<file path="src/rtl/pool_pkg.sv">
// Shared widths and FSM encoding for the pooling-tile scheduler.
package pool_pkg;

  localparam int unsigned TILE_DIM = 8;
  localparam int unsigned POOL_DIM = 4;
  localparam int unsigned TILE_W   = TILE_DIM * TILE_DIM;
  localparam int unsigned POOL_W   = POOL_DIM * POOL_DIM;

  typedef enum logic [1:0] {
    IDLE,
    ISSUE,
    CAPTURE,
    RESP
  } pool_sched_state_t;

endpackage

</file>
<file path="src/rtl/pool_tile_sched_if.sv">
// Tile-request, engine and result signals of the pooling scheduler.
interface pool_tile_sched_if
  import pool_pkg::*;
#(
  parameter int unsigned NCH = 4
);
  localparam int unsigned CW = $clog2(NCH);

  logic [NCH-1:0]        i_tile_valid;
  logic [NCH-1:0]        o_tile_ready;
  logic [NCH*TILE_W-1:0] i_tile_data;
  logic [TILE_W-1:0]     o_pool_in;
  logic [POOL_W-1:0]     i_pool_out;
  logic                  o_res_valid;
  logic                  i_res_ready;
  logic [POOL_W-1:0]     o_res_data;
  logic [CW-1:0]         o_res_chan;
  logic                  o_busy;
  logic [15:0]           o_tile_cnt;

  modport master (
    input  i_tile_valid, i_tile_data, i_pool_out, i_res_ready,
    output o_tile_ready, o_pool_in, o_res_valid, o_res_data, o_res_chan,
           o_busy, o_tile_cnt
  );

  modport slave (
    output i_tile_valid, i_tile_data, i_pool_out, i_res_ready,
    input  o_tile_ready, o_pool_in, o_res_valid, o_res_data, o_res_chan,
           o_busy, o_tile_cnt
  );

endinterface

</file>
<file path="src/rtl/rr_arbiter.sv">
// Combinational round-robin arbiter: first requester at or after ptr wins.
module rr_arbiter #(
  parameter int unsigned N = 4,
  parameter int unsigned W = $clog2(N)
) (
  input  logic [N-1:0] req,
  input  logic [W-1:0] ptr,
  output logic [N-1:0] gnt,
  output logic [W-1:0] gnt_idx,
  output logic         any
);

  int unsigned idx;

  // Search wraps modulo N, not 2^W, so unused codes are never visited.
  always_comb begin
    gnt     = '0;
    gnt_idx = '0;
    any     = 1'b0;
    idx     = 0;
    for (int unsigned i = 0; i < N; i++) begin
      idx = (32'(ptr) + i) % N;
      if (!any && req[idx[W-1:0]]) begin
        any              = 1'b1;
        gnt_idx          = idx[W-1:0];
        gnt[idx[W-1:0]]  = 1'b1;
      end
    end
  end

endmodule

</file>
<file path="src/rtl/pool_tile_sched.sv">
// Round-robin scheduler feeding one shared 2x2 OR-pooling engine from NCH channels.
module pool_tile_sched
  import pool_pkg::*;
#(
  parameter int unsigned NCH = 4
) (
  input logic                clk,
  input logic                rst,
  pool_tile_sched_if.master  bus
);

  localparam int unsigned CW = $clog2(NCH);

  pool_sched_state_t state_q, state_d;
  logic [CW-1:0]     ptr_q, ptr_d;
  logic [CW-1:0]     res_chan_q, res_chan_d;
  logic [TILE_W-1:0] pool_in_q, pool_in_d;
  logic [POOL_W-1:0] res_data_q, res_data_d;
  logic [15:0]       tile_cnt_q, tile_cnt_d;
  logic              res_valid_q, res_valid_d;
  logic              busy_q, busy_d;

  logic [NCH-1:0]    gnt;
  logic [CW-1:0]     gnt_idx;
  logic              any;
  logic [TILE_W-1:0] tile_sel;

  rr_arbiter #(.N(NCH), .W(CW)) u_arb (
    .req     (bus.i_tile_valid),
    .ptr     (ptr_q),
    .gnt     (gnt),
    .gnt_idx (gnt_idx),
    .any     (any)
  );

  always_comb begin
    tile_sel = '0;
    for (int unsigned c = 0; c < NCH; c++) begin
      if (gnt_idx == CW'(c)) tile_sel = bus.i_tile_data[c*TILE_W +: TILE_W];
    end
  end

  always_comb begin
    state_d    = state_q;
    ptr_d      = ptr_q;
    res_chan_d = res_chan_q;
    pool_in_d  = pool_in_q;
    res_data_d = res_data_q;
    tile_cnt_d = tile_cnt_q;
    unique case (state_q)
      IDLE: begin
        if (any) begin
          pool_in_d  = tile_sel;
          res_chan_d = gnt_idx;
          ptr_d      = (gnt_idx == CW'(NCH - 1)) ? '0 : gnt_idx + CW'(1);
          state_d    = ISSUE;
        end
      end
      ISSUE:   state_d = CAPTURE;
      CAPTURE: begin
        res_data_d = bus.i_pool_out;
        state_d    = RESP;
      end
      RESP: begin
        if (bus.i_res_ready) begin
          tile_cnt_d = tile_cnt_q + 16'd1;
          state_d    = IDLE;
        end
      end
    endcase
    busy_d      = (state_d != IDLE);
    res_valid_d = (state_d == RESP);
  end

  always_ff @(posedge clk) begin
    if (rst) begin
      state_q     <= IDLE;
      ptr_q       <= '0;
      res_chan_q  <= '0;
      pool_in_q   <= '0;
      res_data_q  <= '0;
      tile_cnt_q  <= '0;
      res_valid_q <= 1'b0;
      busy_q      <= 1'b0;
    end else begin
      state_q     <= state_d;
      ptr_q       <= ptr_d;
      res_chan_q  <= res_chan_d;
      pool_in_q   <= pool_in_d;
      res_data_q  <= res_data_d;
      tile_cnt_q  <= tile_cnt_d;
      res_valid_q <= res_valid_d;
      busy_q      <= busy_d;
    end
  end

  assign bus.o_tile_ready = (state_q == IDLE) ? gnt : '0;
  assign bus.o_pool_in    = pool_in_q;
  assign bus.o_res_valid  = res_valid_q;
  assign bus.o_res_data   = res_data_q;
  assign bus.o_res_chan   = res_chan_q;
  assign bus.o_busy       = busy_q;
  assign bus.o_tile_cnt   = tile_cnt_q;

endmodule
</file>
<file path="src/flat_wrapper.sv">
// flat-port wrapper written by rule: the top's interface ports become plain ports
module pool_tile_sched_flat import pool_pkg::*;
#(
  parameter int unsigned NCH = 4
)
  (clk, rst, bus_i_tile_valid, bus_i_tile_data, bus_i_pool_out, bus_i_res_ready, bus_o_tile_ready, bus_o_pool_in, bus_o_res_valid, bus_o_res_data, bus_o_res_chan, bus_o_busy, bus_o_tile_cnt);
  pool_tile_sched_if #(.NCH(NCH)) bus_i ();
  input logic clk;
  input logic rst;
  input wire logic [$bits(bus_i.i_tile_valid)-1:0] bus_i_tile_valid;
  input wire logic [$bits(bus_i.i_tile_data)-1:0] bus_i_tile_data;
  input wire logic [$bits(bus_i.i_pool_out)-1:0] bus_i_pool_out;
  input wire logic [$bits(bus_i.i_res_ready)-1:0] bus_i_res_ready;
  output wire logic [$bits(bus_i.o_tile_ready)-1:0] bus_o_tile_ready;
  output wire logic [$bits(bus_i.o_pool_in)-1:0] bus_o_pool_in;
  output wire logic [$bits(bus_i.o_res_valid)-1:0] bus_o_res_valid;
  output wire logic [$bits(bus_i.o_res_data)-1:0] bus_o_res_data;
  output wire logic [$bits(bus_i.o_res_chan)-1:0] bus_o_res_chan;
  output wire logic [$bits(bus_i.o_busy)-1:0] bus_o_busy;
  output wire logic [$bits(bus_i.o_tile_cnt)-1:0] bus_o_tile_cnt;
  assign bus_i.i_tile_valid = bus_i_tile_valid;
  assign bus_i.i_tile_data = bus_i_tile_data;
  assign bus_i.i_pool_out = bus_i_pool_out;
  assign bus_i.i_res_ready = bus_i_res_ready;
  assign bus_o_tile_ready = bus_i.o_tile_ready;
  assign bus_o_pool_in = bus_i.o_pool_in;
  assign bus_o_res_valid = bus_i.o_res_valid;
  assign bus_o_res_data = bus_i.o_res_data;
  assign bus_o_res_chan = bus_i.o_res_chan;
  assign bus_o_busy = bus_i.o_busy;
  assign bus_o_tile_cnt = bus_i.o_tile_cnt;
  pool_tile_sched #(.NCH(NCH)) u_core (.clk(clk), .rst(rst), .bus(bus_i));
endmodule
</file>
<file path="config.mk">
export PLATFORM = asap7
export DESIGN_NAME = pool_tile_sched_flat
export DESIGN_NICKNAME = d
export VERILOG_FILES = /design/src/rtl/pool_pkg.sv /design/src/rtl/pool_tile_sched_if.sv /design/src/rtl/rr_arbiter.sv /design/src/rtl/pool_tile_sched.sv /design/src/flat_wrapper.sv
export SDC_FILE = /design/constraint.sdc
export NUM_CORES = 1
export LEC_CHECK = 0
export ABC_AREA = 1
export BUFFER_PORTS_ARGS = -buffer_cell BUFx2_ASAP7_75t_R
export CORE_ASPECT_RATIO = 0.6
export CORE_MARGIN = 1
export CORE_UTILIZATION = 50
export CORNER = BC
export DETAILED_ROUTE_END_ITERATION = 7
export PLACE_DENSITY_LB_ADDON = 0.08
export SLEW_MARGIN = 20
export SYNTH_ARGS = -nofsm -noshare
export SYNTH_HDL_FRONTEND = slang
export SYNTH_SLANG_ARGS = --single-unit
export TNS_END_PERCENT = 50
</file>
<file path="constraint.sdc">
# times in ps, capacitances in fF
create_clock -name clk -period 750 [get_ports clk]
set_clock_uncertainty 5 [all_clocks]
set_input_delay 225 -clock clk [delete_from_list [all_inputs] [get_ports clk]]
set_output_delay 225 -clock clk [all_outputs]
set_load 3 [all_outputs]
</file>
==> flow_metrics.env, run 1 <==
export IMPL_ir_worst_vdd_mv=7.48
export IMPL_path_buf_inv=2
export IMPL_syn_area_um2=118
export IMPL_worstMarginPinSlew_ps=247
export IMPL_fmax_mhz=1570
export IMPL_antenna_cells=0
export IMPL_start_util_pct=51.3
export IMPL_grtUsagem3_pct=19.3
export IMPL_synth_cell_types=27
export IMPL_die_area_um2=303
export IMPL_path_depth=11
export IMPL_rsz0062_at_grt="false"
export IMPL_dp_hpwl_um=2510
export IMPL_holdPathStages=1
export IMPL_numPortBuffers=382
export IMPL_worstSetupEndpointType="output pin"
export IMPL_postCtsSetupRepairBufs=0
export IMPL_crit_required_ps=520
export IMPL_worstPathMaxFanout=5
export IMPL_multi_input_area_um2=75.5
export IMPL_finalSetupViolCount=0
export IMPL_drt_m2_wl_um=1210
export IMPL_nets=1603
export IMPL_min_period_ps=637
export IMPL_hold_class="reg -> reg"
export IMPL_grt_ovfl_total=0
export IMPL_leakagePower_nw=84.2
export IMPL_mostFrequentLayoutCell="BUFx2"
export IMPL_worstPathArrival_ps=407
export IMPL_slew_headroom_pct=23.0
export IMPL_powerDensity_nw_per_um2=13700
export IMPL_ys_seq_elements=104
export IMPL_seqCellArea_um2=30.3
export IMPL_clock_sinks=104
export IMPL_ctsRootBufferMaster="BUFx4"
export IMPL_yosysSeqAreaShare_pct=25.7
export IMPL_drive_gt1_share_pct=34.9
export IMPL_fillers=1397
export IMPL_syn_inst=994
export IMPL_grt_pass1_wl_um=4790
export IMPL_grt_busiest_layer="M2"
export IMPL_period_share_pct=84.9
export IMPL_slowest_stage="OAI21x1"
export IMPL_synthToLayoutAreaGrowth_pct=23.5
export IMPL_grt_util_m4_pct=7.92
export IMPL_critPathMostFrequentCell="NOR2x1"
export IMPL_crit_chain="BUFx2 > NOR2x1 > NOR2x1 > NOR2x1 > OAI21x1 > NOR2x2 > NOR2x1 > NOR2x2 > NAND2x2 > NOR2x1 > BUFx2"
export IMPL_drt_iter0_drc=239
export IMPL_finalInstanceArea_um2=145
export IMPL_clk_latency_ps=51
export IMPL_wl_um=3210
export IMPL_cts_buffer_depth=2
export IMPL_clk_pin_slew_ps=22
export IMPL_place_gp_congestion=0.565
export IMPL_num_vias=10044
export IMPL_routed_wl_m3_um=1220
export IMPL_grt_pass1_vias=9103
export IMPL_final_core_util_pct=63.4
export IMPL_grt_max_degree=74
export IMPL_fp_dieH_um=13.9
export IMPL_routed_wl_m4_um=487
export IMPL_pin_count=383
export IMPL_yosys_warnings=1
export IMPL_finalHoldViolations=0
export IMPL_cap_violations=0
export IMPL_dpl_cell_area_um2=143
export IMPL_cts_inserted_buffers=9
export IMPL_grt_usage_pct=12.5
export IMPL_routedWlPerCell_um=2.27
export IMPL_core_um2=229
export IMPL_via_per_inst=7.10
export IMPL_tns_ps=0
export IMPL_die_w_um=21.8
export IMPL_cp_slowest_stage_delay_ps=26
export IMPL_m2_usage_pct=28.3
export IMPL_cts_hold_buf=0
export IMPL_cts_tree="built"
export IMPL_startpoint_type="primary input"
export IMPL_drv_slew=0
export IMPL_h_tree_depth=3
export IMPL_reg2reg_depth=12
export IMPL_cts_resized=0
export IMPL_worstSetupPathType="in -> out"
export IMPL_drtPass1Iterations=4
export IMPL_outcome="finished clean"
export IMPL_p_total_mw=1.99
export IMPL_avgSynthCellArea_um2=0.119
export IMPL_cp_top_family="simple AND/OR/NAND/NOR gates"
export IMPL_drcViolationCount=0
export IMPL_ant_nets=0
export IMPL_rows=43
export IMPL_hold_slack_ps=39.9
export IMPL_syn_nets=1273
export IMPL_layout_common_cells="382 x BUFx2, 132 x AOI21x1, 128 x INVx1"
## cells in the mapped netlist
library cell | instances | share of area [%]
AND2x2 | 4 | 0.30
AND3x1 | 72 | 5.3
AND4x1 | 1 | 0.087
AO21x1 | 72 | 5.3
AO22x1 | 1 | 0.11
AOI21x1 | 132 | 13
BUFx2 | 57 | 3.5
BUFx3 | 9 | 0.67
BUFx4f | 2 | 0.20
BUFx6f | 8 | 0.99
DFFHQNx1 | 104 | 26
INVx1 | 128 | 4.8
INVx2 | 2 | 0.099
INVx3 | 1 | 0.062
NAND2x1 | 117 | 8.7
NAND2x2 | 1 | 0.12
NAND3x1 | 121 | 16
NOR2x1 | 89 | 6.6
NOR2x2 | 2 | 0.25
NOR3x1 | 18 | 2.5
OA211x2 | 19 | 1.9
OA21x2 | 17 | 1.5
OAI21x1 | 11 | 1.1
OR2x2 | 1 | 0.074
OR4x1 | 2 | 0.17
XNOR2x2 | 1 | 0.14
XOR2x2 | 2 | 0.27
## stage by stage
stage,cells,setup slack (ps)
after floorplan,994,121
after global placement,1399,115
after detailed placement,1399,113
after CTS,1414,113
after global routing,1414,103
final,1414,113
## layer usage
metal,share of wire (%),vias up
M1,-,3926
M2,38,5098
M3,38,747
M4,15,273
M5,9.2,0
M6,0,0
M7,0,-
## report_power, final
part	switching, mW	internal, mW	total, mW
clock network	0.0709	0.0711	0.142
logic	0.961	0.516	1.48
registers	0.0415	0.332	0.373
total	1.07	0.919	1.99
## logic make-up after synthesis
family / share of synthesized area (%)
AOI/OAI and AO/OA: 23.0
DFF: 25.7
buffers and inverters: 10.3
xor gates and xnor gates: 0.408
and+or+nand+nor: 40.6
## cell type report
cell class                 count  area share [%]
sequential                   104            20.9
clock buffer                  15            1.43
inverter                     131            3.99
tap                           86            1.72
timing repair buffer         395            20.1
multi-input combinational    683            51.9
## final timing paths
path / endpoint / slack [ps] / from
max reg2reg: u_core.bus.o_pool_in[51]$_SDFFE_PP0P_ / 270 / u_core.ptr_q[0]$_SDFFE_PP0P_
max: bus_o_tile_ready[3] / 113 / bus_i_tile_valid[2]
min: u_core.bus.o_tile_cnt[1]$_SDFFE_PP0P_ / 40 / u_core.bus.o_tile_cnt[1]$_SDFFE_PP0P_
min reg2reg: u_core.bus.o_tile_cnt[1]$_SDFFE_PP0P_ / 40 / u_core.bus.o_tile_cnt[1]$_SDFFE_PP0P_
## state kept, by name (all words and copies together), names as in the netlist
register                flops
u_core.bus.o_res_data      16
u_core.bus.o_busy           1
u_core.state_q              2
u_core.ptr_q                2
u_core.bus.o_res_chan       2
u_core.bus.o_pool_in       64
u_core.bus.o_res_valid      1
u_core.bus.o_tile_cnt      16
Power figures use the tool's default switching activity.
==> inputs of run 2 (changes only) <==
==> constraint.sdc (replaced) <==
# times in ps, capacitances in fF
create_clock -name clk -period 670 [get_ports clk]
set_clock_uncertainty 5 [all_clocks]
set_input_delay 201 -clock clk [delete_from_list [all_inputs] [get_ports clk]]
set_output_delay 201 -clock clk [all_outputs]
set_load 3 [all_outputs]
==> run 2 against run 1 <==
Critical path depth did not move. Hold slack improved by 0.78 ps. Non-clock buffer count rose by 1. Via count fell by 1.1%. Register-to-register slack got worse by 51 ps. Largest cell class unchanged. Highest routed layer unchanged.
==> flow_metrics.env, run 2 (synthesized netlist as in run 1, its figures left out) <==
export IMPL_pin_count=383
export IMPL_pwr_share_clk_pct=7.3
export IMPL_cap_violations=0
export IMPL_tns_ps=0
export IMPL_h_tree_depth=3
export IMPL_grt_ovfl_total=0
export IMPL_fmax_mhz=1690
export IMPL_drive_gt1_share_pct=35.0
export IMPL_layout_common_cells="383 x BUFx2, 132 x AOI21x1, 128 x INVx1"
export IMPL_p_seq_share_pct=18.6
export IMPL_rows=43
export IMPL_routed_wl_m3_um=1250
export IMPL_cp_slowest_stage_delay_ps=26
export IMPL_powerDensity_nw_per_um2=15400
export IMPL_hold_class="reg -> reg"
export IMPL_ir_worst_vdd_mv=8.02
export IMPL_clk_latency_ps=51
export IMPL_wl_um=3210
export IMPL_die_area_um2=303
export IMPL_crit_required_ps=464
export IMPL_antenna_cells=0
export IMPL_outcome="finished clean"
export IMPL_leakagePower_nw=85.0
export IMPL_drv_slew=0
export IMPL_crit_chain="BUFx2 > NOR2x1 > NOR2x1 > NOR2x1 > OAI21x1 > NOR2x2 > NOR2x1 > NOR2x2 > NAND2x2 > NOR2x1 > BUFx2"
export IMPL_start_util_pct=51.3
export IMPL_grt_usage_pct=12.7
export IMPL_ctsRootBufferMaster="BUFx4"
export IMPL_p_switching_mw=1.21
export IMPL_cts_tree="built"
export IMPL_die_w_um=21.8
export IMPL_drt_iter0_drc=146
export IMPL_cts_hold_buf=0
export IMPL_cts_buffer_depth=2
export IMPL_worstSetupPathType="in -> out"
export IMPL_place_inst=1398
export IMPL_cts_resized=0
export IMPL_drcViolationCount=0
export IMPL_worstPathArrival_ps=387
export IMPL_synthToLayoutAreaGrowth_pct=24.1
export IMPL_final_core_util_pct=63.7
export IMPL_clk_pin_slew_ps=22
export IMPL_slowest_stage="OAI21x1"
export IMPL_startpoint_type="primary input"
export IMPL_worstSetupEndpointType="output pin"
export IMPL_finalSetupViolCount=0
export IMPL_place_gp_congestion=0.573
export IMPL_grt_pass1_vias=9188
export IMPL_worstPathMaxFanout=5
export IMPL_multi_input_area_um2=75.5
export IMPL_dp_hpwl_um=2500
export IMPL_mostFrequentLayoutCell="BUFx2"
export IMPL_worstMarginPinSlew_ps=206
export IMPL_grt_max_degree=83
export IMPL_switching_share_pct=53.9
export IMPL_fillers=1356
export IMPL_largest_reg_flops=64
export IMPL_rsz0062_at_grt="false"
export IMPL_critPathMostFrequentCell="NOR2x1"
export IMPL_fp_dieH_um=13.9
export IMPL_grt_pass1_wl_um=4880
export IMPL_p_int_mw=1.04
export IMPL_finalHoldViolations=0
export IMPL_num_vias=9935
export IMPL_slew_headroom_pct=35.6
export IMPL_cts_inserted_buffers=9
export IMPL_core_um2=229
export IMPL_nets=1604
export IMPL_seqCellArea_um2=30.3
export IMPL_numPortBuffers=382
export IMPL_postCtsSetupRepairBufs=0
export IMPL_ant_nets=0
export IMPL_routedWlPerCell_um=2.26
export IMPL_pwr_share_comb_pct=74.2
export IMPL_via_per_inst=7.02
export IMPL_drt_m2_wl_um=1180
export IMPL_period_share_pct=88.4
export IMPL_routed_wl_m4_um=505
export IMPL_drtPass1Iterations=4
export IMPL_finalNonFillerCells=1416
export IMPL_clock_sinks=104
export IMPL_min_period_ps=593
## run 2: final timing paths
kind | from | to | slack (ps) | cells after the start
max reg2reg | u_core.ptr_q[0]$_SDFFE_PP0P_ | u_core.bus.o_pool_in[51]$_SDFFE_PP0P_ | 219 | 13
min | u_core.bus.o_pool_in[44]$_SDFFE_PP0P_ | u_core.bus.o_pool_in[44]$_SDFFE_PP0P_ | 41 | 2
max | bus_i_tile_valid[2] | bus_o_tile_ready[3] | 77 | 11
min reg2reg | u_core.bus.o_pool_in[44]$_SDFFE_PP0P_ | u_core.bus.o_pool_in[44]$_SDFFE_PP0P_ | 41 | 2
## run 2: area by class of cell
| cell class | count | share of cell area, % |
|---|---|---|
| tap | 86 | 1.72 |
| inverter | 131 | 3.97 |
| multi-input combinational | 683 | 51.7 |
| clock buffer | 14 | 1.38 |
| clock inverter | 2 | 0.120 |
| sequential | 104 | 20.7 |
| timing repair buffer | 396 | 20.4 |
## run 2: critical path, delay by kind of cell
kind / cells / cell delay [ps]
and+or+nand+nor: 8 / 125
buffers and inverters: 2 / 31
AOI/OAI and AO/OA: 1 / 26
## run 2: power groups by stage
stage               clock (mW)  combinational, mW  sequential [mW]
floorplan                    0               1.45            0.419
global placement             0               1.64            0.428
detailed placement           0               1.64            0.428
CTS                      0.165               1.65            0.418
global route             0.171               1.74            0.422
finish                   0.163               1.67            0.418
## run 2: metrics by stage
stage / hold slack [ps] / worst slack [ps] / cell area [um2] / power, mW
6_report: 40.7 / 77.5 / 146 / 2.25
4_1_cts: 40.3 / 77.7 / 146 / 2.23
5_1_grt: 42.5 / 66.3 / 146 / 2.34
3_3_place_gp: 39.8 / 76.1 / 143 / 2.07
2_1_floorplan: 37.5 / 89.3 / 118 / 1.87
3_5_place_dp: 39.9 / 77.9 / 143 / 2.07
## run 2: routing by layer
layer	global-route usage, %	part of all wire [%]	vias up
M4	8.39	16	255
M1	-	-	3929
M6	0	0	0
M3	19.9	39	724
M2	28.5	37	5027
M5	6.56	8.6	0
M7	0	0	-
==> inputs of run 3 (changes only) <==
--- a/config.mk
+++ b/config.mk
@@ -8,11 +8,10 @@
 export ABC_AREA = 1
 export BUFFER_PORTS_ARGS = -buffer_cell BUFx2_ASAP7_75t_R
 export CORE_ASPECT_RATIO = 0.6
-export CORE_MARGIN = 1
 export CORE_UTILIZATION = 50
 export CORNER = BC
 export DETAILED_ROUTE_END_ITERATION = 7
-export PLACE_DENSITY_LB_ADDON = 0.08
+export PLACE_DENSITY = 0.85
 export SLEW_MARGIN = 20
 export SYNTH_ARGS = -nofsm -noshare
 export SYNTH_HDL_FRONTEND = slang
==> run 3 against run 2 <==
The run now ends with max-slew violations unresolved. Via count increased by 1.6%. Non-clock buffer count unchanged. Count of clock-buffer cells in the layout decreased by 5. Die area unchanged. Register-to-register slack got worse by 29 ps.
==> flow_metrics.env, run 3 (synthesized netlist as in run 1, its figures left out) <==
export IMPL_leakagePower_nw=84.2
export IMPL_die_w_um=21.8
export IMPL_antenna_cells=0
export IMPL_rsz0062_at_grt="false"
export IMPL_fp_dieH_um=13.9
export IMPL_crit_start="bus_i_tile_valid[2]"
export IMPL_seqCellArea_um2=30.3
export IMPL_h_tree_depth=3
export IMPL_timing_rr_end="u_core.bus.o_pool_in[1]$_SDFFE_PP0P_"
export IMPL_grt_usage_pct=12.7
export IMPL_nets=1604
export IMPL_wl_um=3250
export IMPL_cts_hold_buf=0
export IMPL_outcome="finished with violations"
export IMPL_fillers=1200
export IMPL_drv_slew=26
export IMPL_clock_sinks=104
export IMPL_cts_tree="built"
export IMPL_cts_buffer_depth=2
export IMPL_clk_pin_slew_ps=27
export IMPL_cts_inserted_buffers=9
export IMPL_finalInstanceArea_um2=146
export IMPL_drive_gt1_share_pct=35.0
export IMPL_cap_violations=0
export IMPL_clk_latency_ps=52
export IMPL_hold_class="reg -> reg"
export IMPL_finalNonFillerCells=1416
export IMPL_largest_reg_flops=64
export IMPL_worstSetupEndpointType="output pin"
export IMPL_worstPathArrival_ps=386
export IMPL_grt_ovfl_total=0
export IMPL_via_per_inst=7.13
export IMPL_tns_ps=0
export IMPL_cp_endpoint="bus_o_tile_ready[3]"
export IMPL_die_area_um2=303
export IMPL_grt_pass1_wl_um=4940
export IMPL_core_um2=229
export IMPL_cts_resized=0
export IMPL_finalSetupViolCount=0
export IMPL_place_gp_congestion=0.575
export IMPL_startpoint_type="primary input"
export IMPL_grt_max_degree=73
export IMPL_layout_common_cells="382 x BUFx2, 132 x AOI21x1, 128 x INVx1"
export IMPL_multi_input_area_um2=75.5
export IMPL_worstPathMaxFanout=5
export IMPL_crit_required_ps=464
export IMPL_worstMarginPinSlew_ps=342
export IMPL_synthToLayoutAreaGrowth_pct=24.1
export IMPL_dp_hpwl_um=2580
export IMPL_p_total_mw=2.24
export IMPL_mostFrequentLayoutCell="BUFx2"
export IMPL_ir_worst_vdd_mv=11.5
export IMPL_ctsRootBufferMaster="BUFx4"
export IMPL_rows=43
export IMPL_reg2reg_slack_ps=190
export IMPL_num_vias=10098
export IMPL_min_period_ps=592
export IMPL_fmax_mhz=1690
export IMPL_failed_checks="max-slew violations"
export IMPL_r2r_start="u_core.ptr_q[0]$_SDFFE_PP0P_"
export IMPL_numPortBuffers=382
export IMPL_drcViolationCount=0
export IMPL_period_share_pct=88.4
export IMPL_reg2reg_depth=12
export IMPL_slew_headroom_pct=-6.86
export IMPL_dpl_cell_area_um2=144
export IMPL_drt_iter0_drc=272
export IMPL_ant_nets=0
export IMPL_routedWlPerCell_um=2.30
export IMPL_worstSetupPathType="in -> out"
export IMPL_grt_pass1_vias=9278
export IMPL_finalHoldViolations=0
export IMPL_pin_count=383
export IMPL_drtPass1Iterations=4
export IMPL_postCtsSetupRepairBufs=0
export IMPL_start_util_pct=51.3
export IMPL_hold_slack_ps=40.6
export IMPL_powerDensity_nw_per_um2=15400
export IMPL_place_inst=1400
==> run 3: changes by cell type in the layout (fill, tap and decap cells not counted), sizes merged <==
| cell | before | now |
|---|---|---|
| BUF | 410 | 405 |
| CKINVDC | 0 | 4 |
| INV | 133 | 134 |
==> run 3: how the worst min path moves through the flow <==
stage | start | end | cells past startpoint
floorplan | u_core.bus.o_tile_cnt[1]$_SDFFE_PP0P_ | u_core.bus.o_tile_cnt[1]$_SDFFE_PP0P_ | 1
global placement | u_core.bus.o_tile_cnt[1]$_SDFFE_PP0P_ | u_core.bus.o_tile_cnt[1]$_SDFFE_PP0P_ | 1
detailed placement | u_core.bus.o_tile_cnt[14]$_SDFFE_PP0P_ | u_core.bus.o_tile_cnt[14]$_SDFFE_PP0P_ | 3
CTS | u_core.bus.o_tile_cnt[14]$_SDFFE_PP0P_ | u_core.bus.o_tile_cnt[14]$_SDFFE_PP0P_ | 3
global route | u_core.bus.o_pool_in[18]$_SDFFE_PP0P_ | u_core.bus.o_pool_in[18]$_SDFFE_PP0P_ | 2
finish | u_core.bus.o_tile_cnt[14]$_SDFFE_PP0P_ | u_core.bus.o_tile_cnt[14]$_SDFFE_PP0P_ | 3
==> run 3: layout make-up <==
type,instances,area share (%)
clock buffers,9,0.628
flip-flops and latches,104,20.7
repair buffers,396,20.1
clock inverters,7,1.20
inverters,131,3.97
well taps,86,1.71
multi-input cells,683,51.6
==> run 3: routing by layer <==
metal	vias to the layer above	share of wire, %	GRT usage (%)	wire length, um
M5	0	7.4	5.52	240
M1	3929	-	-	-
M7	-	0	0	0
M6	0	0	0	0
M2	5072	36	29.6	1170
M4	239	17	7.30	551
M3	858	40	20.8	1290
==> run 3: stage by stage <==
stage          utilization (%)  setup WS [ps]
2_1_floorplan                -           89.3
3_3_place_gp              62.6           82.1
3_5_place_dp              62.6           78.2
4_1_cts                   63.7           78.0
5_1_grt                   63.7           71.0
6_report                  63.7           77.7
==> run 3: power by group <==
part / leakage [nW] / switching [mW] / internal (mW)
logic: 65.8 / 1.09 / 0.591
clock network: 1.53 / 0.102 / 0.0461
registers: 16.8 / 0.0477 / 0.372
==> run 3: worst max-delay path, cell delays in order <==
cell and delay (ps):
BUFx2 13, NOR2x1 11, NOR2x1 19, NOR2x1 18
OAI21x1 26, NOR2x2 17, NOR2x1 14, NOR2x2 17
NAND2x2 18, NOR2x1 10, BUFx2 19
